[src/rtl/bin_a_bcd_4dig_pkg.sv]
// Shared constants and state encoding for the 4-digit binary-to-BCD converter.
package bin_a_bcd_pkg;

    localparam int W_BIN   = 14;
    localparam int MAX_VAL = 9999;
    localparam int N_DIG   = 4;
    localparam int W_BCD   = 4 * N_DIG;
    localparam int W_CNT   = 4;

    localparam logic [W_BIN-1:0] MAX_BIN  = W_BIN'(MAX_VAL);
    localparam logic [W_CNT-1:0] CNT_ULT  = W_CNT'(W_BIN - 1);

    typedef enum logic [1:0] {
        ST_IDLE  = 2'd0,
        ST_SHIFT = 2'd1,
        ST_DONE  = 2'd2
    } t_estado;

    // Clamp out-of-range inputs so the display always shows a legal 4-digit value.
    function automatic logic [W_BIN-1:0] f_satura(input logic [W_BIN-1:0] v);
        return (v > MAX_BIN) ? MAX_BIN : v;
    endfunction

endpackage

[src/rtl/bin_a_bcd_4dig_if.sv]
// Request/result bundle between a value producer and the BCD converter.
interface bin_a_bcd_4dig_if;
    import bin_a_bcd_pkg::*;

    logic              i_Start;
    logic [W_BIN-1:0]  i_Bin;
    logic              o_Busy;
    logic              o_Done;
    logic              o_Ovf;
    logic [3:0]        o_Datos1;
    logic [3:0]        o_Datos2;
    logic [3:0]        o_Datos3;
    logic [3:0]        o_Datos4;

    modport master (
        output i_Start, i_Bin,
        input  o_Busy, o_Done, o_Ovf, o_Datos1, o_Datos2, o_Datos3, o_Datos4
    );

    modport slave (
        input  i_Start, i_Bin,
        output o_Busy, o_Done, o_Ovf, o_Datos1, o_Datos2, o_Datos3, o_Datos4
    );

endinterface

[src/rtl/bin_a_bcd_4dig_ajuste3.sv]
// Double-dabble correction cell: a digit of 5 or more gets +3 before the shift.
module bcd_ajuste3 (
    input  logic [3:0] i_Dig,
    output logic [3:0] o_Dig
);

    assign o_Dig = (i_Dig >= 4'd5) ? (i_Dig + 4'd3) : i_Dig;

endmodule

[src/rtl/bin_a_bcd_4dig.sv]
// Iterative binary-to-BCD converter, one shift per clock, results held between runs.
//
//  state    | meaning
//  ---------+------------------------------------------------------------
//  ST_IDLE  | waiting for i_Start; last result held on the outputs
//  ST_SHIFT | W_BIN adjust-and-shift steps through the scratch register
//  ST_DONE  | publish scratch digits and overflow, pulse o_Done
module bin_a_bcd_4dig
    import bin_a_bcd_pkg::*;
(
    input  logic              i_Clk,
    input  logic              i_Rst,
    bin_a_bcd_4dig_if.slave   io_Bus
);

    t_estado            r_estado;
    t_estado            w_estado_sig;
    logic [W_CNT-1:0]   r_cnt;
    logic [W_BIN-1:0]   r_bin;
    logic [W_BCD-1:0]   r_bcd;
    logic [W_BCD-1:0]   r_datos;
    logic               r_ovf_cap;
    logic               r_ovf;
    logic               r_done;
    logic [W_BCD-1:0]   w_adj;
    logic               w_busy;
    logic               w_cargar;
    logic               w_desplazar;
    logic               w_publicar;

    // One correction cell per scratch digit, applied ahead of each shift.
    for (genvar g = 0; g < N_DIG; g++) begin : g_aj
        bcd_ajuste3 u_aj (
            .i_Dig (r_bcd[4*g +: 4]),
            .o_Dig (w_adj[4*g +: 4])
        );
    end

    // State register.
    always_ff @(posedge i_Clk) begin
        if (i_Rst) begin
            r_estado <= ST_IDLE;
        end else begin
            r_estado <= w_estado_sig;
        end
    end

    // Next-state and datapath strobes.
    always_comb begin
        w_estado_sig = r_estado;
        w_busy       = 1'b0;
        w_cargar     = 1'b0;
        w_desplazar  = 1'b0;
        w_publicar   = 1'b0;
        case (r_estado)
            ST_IDLE: begin
                if (io_Bus.i_Start) begin
                    w_cargar     = 1'b1;
                    w_estado_sig = ST_SHIFT;
                end
            end
            ST_SHIFT: begin
                w_busy      = 1'b1;
                w_desplazar = 1'b1;
                if (r_cnt == CNT_ULT) begin
                    w_estado_sig = ST_DONE;
                end
            end
            ST_DONE: begin
                w_busy       = 1'b1;
                w_publicar   = 1'b1;
                w_estado_sig = ST_IDLE;
            end
            default: begin
                w_estado_sig = ST_IDLE;
            end
        endcase
    end

    // Capture, shift and publish; reset aborts a run without publishing.
    always_ff @(posedge i_Clk) begin
        if (i_Rst) begin
            r_cnt     <= '0;
            r_bin     <= '0;
            r_bcd     <= '0;
            r_datos   <= '0;
            r_ovf_cap <= 1'b0;
            r_ovf     <= 1'b0;
            r_done    <= 1'b0;
        end else begin
            r_done <= 1'b0;
            if (w_cargar) begin
                r_bin     <= f_satura(io_Bus.i_Bin);
                r_ovf_cap <= (io_Bus.i_Bin > MAX_BIN);
                r_bcd     <= '0;
                r_cnt     <= '0;
            end
            if (w_desplazar) begin
                {r_bcd, r_bin} <= {w_adj[W_BCD-2:0], r_bin, 1'b0};
                r_cnt          <= r_cnt + 1'b1;
            end
            if (w_publicar) begin
                r_datos <= r_bcd;
                r_ovf   <= r_ovf_cap;
                r_done  <= 1'b1;
            end
        end
    end

    assign io_Bus.o_Busy   = w_busy;
    assign io_Bus.o_Done   = r_done;
    assign io_Bus.o_Ovf    = r_ovf;
    assign io_Bus.o_Datos1 = r_datos[3:0];
    assign io_Bus.o_Datos2 = r_datos[7:4];
    assign io_Bus.o_Datos3 = r_datos[11:8];
    assign io_Bus.o_Datos4 = r_datos[15:12];

endmodule

[src/flat_wrapper.sv]
// flat-port wrapper written by rule: the top's interface ports become plain ports
module bin_a_bcd_4dig_flat import bin_a_bcd_pkg::*;
  (i_Clk, i_Rst, io_Bus_i_Start, io_Bus_i_Bin, io_Bus_o_Busy, io_Bus_o_Done, io_Bus_o_Ovf, io_Bus_o_Datos1, io_Bus_o_Datos2, io_Bus_o_Datos3, io_Bus_o_Datos4);
  bin_a_bcd_4dig_if io_Bus_i ();
  input  logic i_Clk;
  input  logic i_Rst;
  input wire logic [$bits(io_Bus_i.i_Start)-1:0] io_Bus_i_Start;
  input wire logic [$bits(io_Bus_i.i_Bin)-1:0] io_Bus_i_Bin;
  output wire logic [$bits(io_Bus_i.o_Busy)-1:0] io_Bus_o_Busy;
  output wire logic [$bits(io_Bus_i.o_Done)-1:0] io_Bus_o_Done;
  output wire logic [$bits(io_Bus_i.o_Ovf)-1:0] io_Bus_o_Ovf;
  output wire logic [$bits(io_Bus_i.o_Datos1)-1:0] io_Bus_o_Datos1;
  output wire logic [$bits(io_Bus_i.o_Datos2)-1:0] io_Bus_o_Datos2;
  output wire logic [$bits(io_Bus_i.o_Datos3)-1:0] io_Bus_o_Datos3;
  output wire logic [$bits(io_Bus_i.o_Datos4)-1:0] io_Bus_o_Datos4;
  assign io_Bus_i.i_Start = io_Bus_i_Start;
  assign io_Bus_i.i_Bin = io_Bus_i_Bin;
  assign io_Bus_o_Busy = io_Bus_i.o_Busy;
  assign io_Bus_o_Done = io_Bus_i.o_Done;
  assign io_Bus_o_Ovf = io_Bus_i.o_Ovf;
  assign io_Bus_o_Datos1 = io_Bus_i.o_Datos1;
  assign io_Bus_o_Datos2 = io_Bus_i.o_Datos2;
  assign io_Bus_o_Datos3 = io_Bus_i.o_Datos3;
  assign io_Bus_o_Datos4 = io_Bus_i.o_Datos4;
  bin_a_bcd_4dig u_core (.i_Clk(i_Clk), .i_Rst(i_Rst), .io_Bus(io_Bus_i));
endmodule
[config.mk]
export PLATFORM = ihp-sg13g2
export DESIGN_NAME = bin_a_bcd_4dig_flat
export DESIGN_NICKNAME = d
export VERILOG_FILES = /design/src/rtl/bin_a_bcd_4dig_pkg.sv /design/src/rtl/bin_a_bcd_4dig_if.sv /design/src/rtl/bin_a_bcd_4dig_ajuste3.sv /design/src/rtl/bin_a_bcd_4dig.sv /design/src/flat_wrapper.sv
export SDC_FILE = /design/constraint.sdc
export NUM_CORES = 1
export LEC_CHECK = 0
export BUFFER_PORTS_ARGS = -buffer_cell sg13g2_buf_2
export CORE_MARGIN = 24
export CORE_UTILIZATION = 35
export CTS_CLUSTER_SIZE = 5
export DETAILED_ROUTE_END_ITERATION = 7
export PLACE_DENSITY = 0.58
export SYNTH_ARGS = -nofsm -noshare
export SYNTH_HDL_FRONTEND = slang
export SYNTH_SLANG_ARGS = --single-unit
[constraint.sdc]
create_clock -name i_Clk -period 0.9 [get_ports i_Clk]
set_input_delay 0.09 -clock i_Clk [delete_from_list [all_inputs] [get_ports i_Clk]]
set_output_delay 0.09 -clock i_Clk [all_outputs]
set_load 0.005 [all_outputs]
==> results of run 1 <==
==> cell usage after synthesis <==
cell | n | area, µm²
a22oi_1 | 22 | 239
and4_1 | 1 | 14.5
nor2b_1 | 2 | 18.1
a221oi_1 | 1 | 14.5
nand2b_2 | 1 | 14.5
a21oi_2 | 1 | 14.5
nand4_1 | 2 | 21.8
xor2_1 | 4 | 58.1
buf_1 | 5 | 36.3
dfrbpq_1 | 55 | 2690
nor3_1 | 8 | 72.6
a21o_1 | 3 | 38.1
buf_2 | 6 | 54.4
nor2b_2 | 1 | 12.7
o21ai_1 | 25 | 227
tiehi | 1 | 7.26
nand2_2 | 1 | 10.9
nor4_1 | 2 | 21.8
a21oi_1 | 36 | 327
nand3_1 | 7 | 63.5
nor2_2 | 2 | 21.8
nand2b_1 | 6 | 54.4
mux2_1 | 1 | 18.1
nand2_1 | 58 | 421
nor2_1 | 26 | 189
inv_1 | 5 | 27.2
buf_8 | 3 | 70.8
or2_1 | 8 | 72.6
==> routing by layer <==
layer / vias up / GRT usage / wire length [µm]
Metal3: 16 / 0.0766 / 3950
Metal5: - / 0 / 0
Metal2: 996 / 0.115 / 4970
Metal4: 0 / 0 / 73
Metal1: 1261 / - / -
==> state kept, by name, summed over array words and instances, names as in the netlist <==
signal,flops
u_core.io_Bus.o_Ovf,1
u_core.r_ovf_cap,1
u_core.io_Bus.o_Done,1
u_core.r_datos,16
u_core.r_cnt,4
u_core.r_bcd,16
u_core.r_bin,14
u_core.r_estado,2
==> kinds of logic (layout without fill, tap and decap cells) <==
logic type,after synthesis,count (layout),share of synthesized area
compound gates,88,88,0.178
flops,55,55,0.557
other cells,1,55,0.00150
mux,1,1,0.00375
buf+inv,19,93,0.0390
xor+xnor,4,4,0.0120
simple gates,125,125,0.209
==> worst max-delay path by stage <==
stage          cells past startpoint                            start                           end  slack (ns)
4_1_cts                            5  u_core.r_estado[0]$_SDFFE_PP0P_                 io_Bus_o_Busy       -0.04
6_report                           5  u_core.r_estado[0]$_SDFFE_PP0P_                 io_Bus_o_Busy       -0.02
5_1_grt                            5  u_core.r_estado[0]$_SDFFE_PP0P_                 io_Bus_o_Busy       -0.09
2_1_floorplan                      6  u_core.r_estado[0]$_SDFFE_PP0P_  u_core.r_cnt[3]$_SDFFE_PP0P_        0.03
3_5_place_dp                       5  u_core.r_estado[0]$_SDFFE_PP0P_  u_core.r_bin[4]$_SDFFE_PP0P_       -0.02
3_3_place_gp                       5  u_core.r_estado[0]$_SDFFE_PP0P_  u_core.r_bin[4]$_SDFFE_PP0P_       0.006
==> layout make-up <==
type,instances,area (µm²)
Fill cell,821,7030
Sequential cell,55,2700
Multi-Input combinational cell,218,2020
Timing Repair Buffer,78,967
Tie cell,55,399
Clock buffer,9,131
Inverter,5,32.7
Clock inverter,1,5.44
==> through the flow <==
step	hold WS (ns)	cell area [µm²]	total power, W	util	TNS, ns
after floorplan	0.196	5230	0.00359	-	0
after global placement	0.263	5740	0.00371	0.432	0
after detailed placement	0.265	5740	0.00371	0.433	-0.182
after CTS	0.000311	6010	0.00462	0.452	-0.0560
after global routing	0.00631	6250	0.00481	0.470	-1.97
final	0.0242	6250	0.00463	0.470	-0.0809
==> critical path, cell delays in order, from the launching register on <==
cell	delay, ns
dfrbpq_2	0.23
buf_8	0.09
nand2b_1	0.07
buf_8	0.10
nand2_2	0.03
buf_2	0.07
==> cell usage in the layout, fill, tap and decap left out, types with 4 or more instances in the layout <==
cell type  count
nor3_1         6
buf_4         14
nor2_2         4
nand2b_1       6
nand3_1        7
a21oi_2        4
dfrbpq_1      53
buf_1         12
or2_1          8
a22oi_1       22
tiehi         55
o21ai_1       25
nor2_1        24
inv_1          5
buf_8         12
nand2_2       10
buf_2         46
nand2_1       49
a21oi_1       33
xor2_1         4
==> what timing repair did <==
item / in CTS / in global routing
setup endpoints to repair: 30 / 48
resized for setup: 14 / 31
endpoints found under the hold margin: 0 / 1
pin swaps: 11 / 23
hold buffers: 0 / 1
setup buffers: 4 / 3
==> power by group <==
group          internal, W  switching (W)
Combinational     0.000179       0.000188
Sequential         0.00336      0.0000241
Clock             0.000372       0.000509
Total              0.00391       0.000721
==> out/metrics.yaml, run 1 <==
coreArea_um2: 13300
ys_ff_latch: 55
port_buffers: 35
grt_pass1_wl_um: 14300
dp.cells: 403
crit_type: "reg -> out"
finalHoldViolCount: 0
synth_cell_types: 28
clock-sinks: 55
drtAntennaViolNets: 0
place_congestion: 0.499
rr_startpoint: "u_core.r_estado[0]$_SDFFE_PP0P_"
layout-drive-gt1-share: 0.235
period_minus_slack_ns: 0.923
critical_path_peak_fanout: 7
violations: "setup timing"
holdPathStages: 3
critPathCaptureType: "output port"
dpl.hpwl_um: 6940
die_x_um: 166
grt_max_degree: 9
track_usage: 0.0468
rr_endpoint: "u_core.r_bcd[14]$_SDFFE_PP0P_"
vias: 2273
dp_slack_ns: -0.0230
slew_headroom: 0.929
avgSynthCellArea_um2: 16.5
avgRoutedWirePerCell_um: 21.4
p_leak_nw: 465
final_cells: 421
required_ns: 0.81
drtPass1Iterations: 4
clk_latency_ns: 0.24
drv_fanout: 0
syn_area_um2: 4840
layout.nets: 439
worstHoldStart: "io_Bus_i_Bin[7]"
root_buffer: "buf_4"
htree_levels: 3
cts_buffer_depth: 2
grt_overflow: 0
status: "finished with violations"
ios: 36
synthToLayoutAreaGrowth_pct: 29.2
drv_cap: 0
syn-instance-count: 293
cts_tree: "done"
worst_setup_path_start_kind: "flip-flop"
power.density_nw_per_um2: 742
start_util: 0.364
ys_seq_area_frac: 0.557
drt_iter0_markers: 111
slew_violations: 0
period_share: 1.03
grt_pass1_vias: 2429
setup_viol: 9
drt-total-wl_um: 9000
tightest_slew_ns: 0.179
antenna_found_initial: 0
fin_worst_skew_ns: 0.00516
die-area_um2: 27400
die_h_um: 166
hold_path.class: "in -> reg"
fmax_ghz: 1.08
peakVddDrop_mv: 15.9
diodes: 0
reg2reg_slack_ns: -0.01
critPathArrivalTime_ns: 0.83
fp-row-count: 30
cts_buffers: 9
hold_end: "u_core.r_bin[7]$_SDFFE_PP0P_"
reg2reg_depth: 7
vias_per_cell: 5.40
yosysWarnings: 1
setup_ws_ns: -0.0230
clk_pin_slew_worst_paths_ns: 0.05
drc: 0
rsz0062_at_grt: "yes"
num_tap_cells: 0
Power figures use the tool's default switching activity.
==> run 2, diff against run 1 <==
- GPL_TIMING_DRIVEN: not set -> 0
- PLACE_DENSITY: 0.58 -> 0.56
- clock period: 0.9 -> 1.1 ns (I/O delays scaled with it)
==> run 2 against run 1 <==
Net effect: sequential power is 18% lower; clock skew is 0.0018 ns higher; first-iteration DRC count is 18% lower; register-to-register slack better by 0.10 ns; the flow now finishes without violations; non-clock buffer count is 8 lower; core utilization is 1.7 points lower; clock-buffer cell count stayed put; sequential share of layout area is 1.6 points higher; routed wire length is 2.8% higher; largest cell class unchanged; worst hold slack better by 0.014 ns.
==> out/metrics.yaml, run 2 (same netlist as run 1, synthesis figures left out) <==
status: "finished, final reports clean"
vias_per_cell: 5.45  # +0.95%
antenna_found_initial: 0  # unchanged
cts_hold_buf: 0  # unchanged
place_congestion: 0.513  # +2.7%
crit_type: "reg -> out"
p_switching_w: 0.000600  # -17%
largestRegisters: "u_core.r_bcd: 16 flops, u_core.r_datos: 16 flops, u_core.r_bin: 14 flops"
layout-drive-gt1-share: 0.174  # -0.0608
metal4_length_um: 145  # +99%
hold_path.class: "in -> reg"
cts_buffers: 9  # unchanged
die-area_um2: 27400  # unchanged
htree_levels: 3  # unchanged
seq_power_share: 0.737  # +0.006
grt_overflow: 0  # unchanged
power.density_nw_per_um2: 623  # -16%
p_leak_nw: 480  # +3.3%
p_comb_frac: 0.066  # -0.013
drv_cap: 0  # unchanged
setup_viol: 0  # -9
clock-sinks: 55  # unchanged
setup_ws_ns: 0.0346  # +0.0576 ns
cts_tree: "done"
rsz0062_at_grt: "yes"
die_x_um: 166  # unchanged
clk_latency_ns: 0.24  # about the same
fmax_ghz: 0.939
p_int_w: 0.00315  # -19%
vias: 2251  # -0.97%
grt_max_degree: 9  # unchanged
drv_fanout: 0  # unchanged
drt-total-wl_um: 9250  # +2.8%
cts_buffer_depth: 2  # unchanged
track_usage: 0.0484  # +0.00162
p_clk_frac: 0.197  # +0.007
root_buffer: "buf_4"
ios: 36  # unchanged
fp-row-count: 30  # unchanged
critPathArrivalTime_ns: 0.96  # +0.13 ns
start_util: 0.364  # unchanged
dp_slack_ns: -0.356  # -0.333 ns
drt-metal2-wl_um: 4960  # -0.22%
layout.nets: 431  # -1.8%
drtAntennaViolNets: 0  # unchanged
crit_start: "u_core.r_estado[1]$_SDFFE_PP0P_"
period_minus_slack_ns: 1.07
coreArea_um2: 13300  # unchanged
worst_setup_path_start_kind: "flip-flop"
peakVddDrop_mv: 7.43  # -53%
drtPass1Iterations: 4  # unchanged
crit_family: "buffers and inverters"
drt_iter0_markers: 91  # -18%
port_buffers: 35  # unchanged
crit_buf_inv: 5  # +2
num_tap_cells: 0  # unchanged
tightest_slew_ns: 0.261  # +0.0816 ns
wl_metal3_um: 4140  # +4.8%
period_share: 0.969
p_sw_frac: 0.160  # +0.00422
slew_violations: 0  # unchanged
critical_path_peak_fanout: 8  # +1
finalHoldViolCount: 0  # unchanged
slew_headroom: 0.896  # -0.0326
cpPeakStageDelay_ns: 0.20  # -0.03 ns
worstHoldStart: "io_Bus_i_Bin[7]"
avgRoutedWirePerCell_um: 22.4  # +4.8%
grt_pass1_wl_um: 14700  # +2.7%
fin_worst_skew_ns: 0.00699  # +0.00184 ns
dpl.hpwl_um: 7060  # +1.7%
drc: 0  # unchanged
cp_cell_sequence: "buf_8 -> buf_16 -> nand2_2 -> buf_8 -> buf_16 -> nand2_2 -> buf_2"
clk_pin_slew_worst_paths_ns: 0.06  # about the same
final_cell_mix: "56 x nand2_1, 55 x tiehi, 54 x dfrbpq_1, 41 x buf_2, 36 x a21oi_1"
die_h_um: 166  # unchanged
diodes: 0  # unchanged
crit_slowest_cell: "dfrbpq_1"
final_util: 0.454  # -0.0168
critPathCaptureType: "output port"
final_common_cell: "nand2_1"
rr_startpoint: "u_core.r_estado[1]$_SDFFE_PP0P_"
required_ns: 0.99  # +0.18 ns
grt_pass1_vias: 2341  # -3.6%
synthToLayoutAreaGrowth_pct: 24.6
## run 2: cell types whose count changed in the layout (fill, tap and decap cells not counted), sizes merged
cell	delta
buf	-7
dlygate4sd3	-1
## run 2: worst paths after layout
path,end,cells after the start,slack (ns)
max,io_Bus_o_Busy,7,0.03
min,u_core.r_bin[7]$_SDFFE_PP0P_,3,0.04
max reg2reg,u_core.r_datos[14]$_SDFFE_PP0P_,8,0.09
min reg2reg,u_core.r_datos[1]$_SDFFE_PP0P_,2,0.30
## run 2: worst min-delay path, stage by stage
cell and delay, ns:
buf_2 0.06, nand2_1 0.03, a21oi_1 0.05
## run 2: metrics by stage
stage / std cells / power, W / hold slack [ns] / TNS [ns] / cell area, µm²
after global routing: 413 / 0.00388 / 0.0208 / -0.0387 / 6030
final: 413 / 0.00375 / 0.0379 / 0 / 6030
after detailed placement: 396 / 0.00303 / 0.290 / -6.40 / 5650
after floorplan: 347 / 0.00294 / 0.216 / 0 / 5230
after CTS: 414 / 0.00377 / 0.0281 / -0.0380 / 5970
after global placement: 382 / 0.00301 / 0.285 / 0 / 5540
## run 2: power groups by stage
stage	sequential (W)	combinational, W	clock (W)
2_1_floorplan	0.00280	0.000139	0
3_3_place_gp	0.00280	0.000209	0
3_5_place_dp	0.00280	0.000222	0
4_1_cts	0.00276	0.000242	0.000769
5_1_grt	0.00276	0.000278	0.000841
6_report	0.00277	0.000247	0.000740
## run 2: what timing repair did
action,4_1_cts,5_1_grt
pin swaps,3,1
resized for setup,23,12
setup buffers,10,2
endpoints found under the setup margin,40,30
## run 2: per-layer routing
layer | global-route usage | part of all wire | vias to the layer above
Metal5 | 0 | 0 | -
Metal2 | 0.120 | 0.54 | 984
Metal1 | - | - | 1246
Metal3 | 0.0786 | 0.45 | 21
Metal4 | 0 | 0.016 | 0
## run 2: cell type report
cell class / instances / area (µm²)
Clock buffer: 9 / 131
Multi-Input combinational cell: 218 / 1960
Tie cell: 55 / 399
Buffer: 12 / 129
Fill cell: 808 / 7260
Timing Repair Buffer: 58 / 664
Sequential cell: 55 / 2700
Inverter: 5 / 39.9
Clock inverter: 1 / 5.44
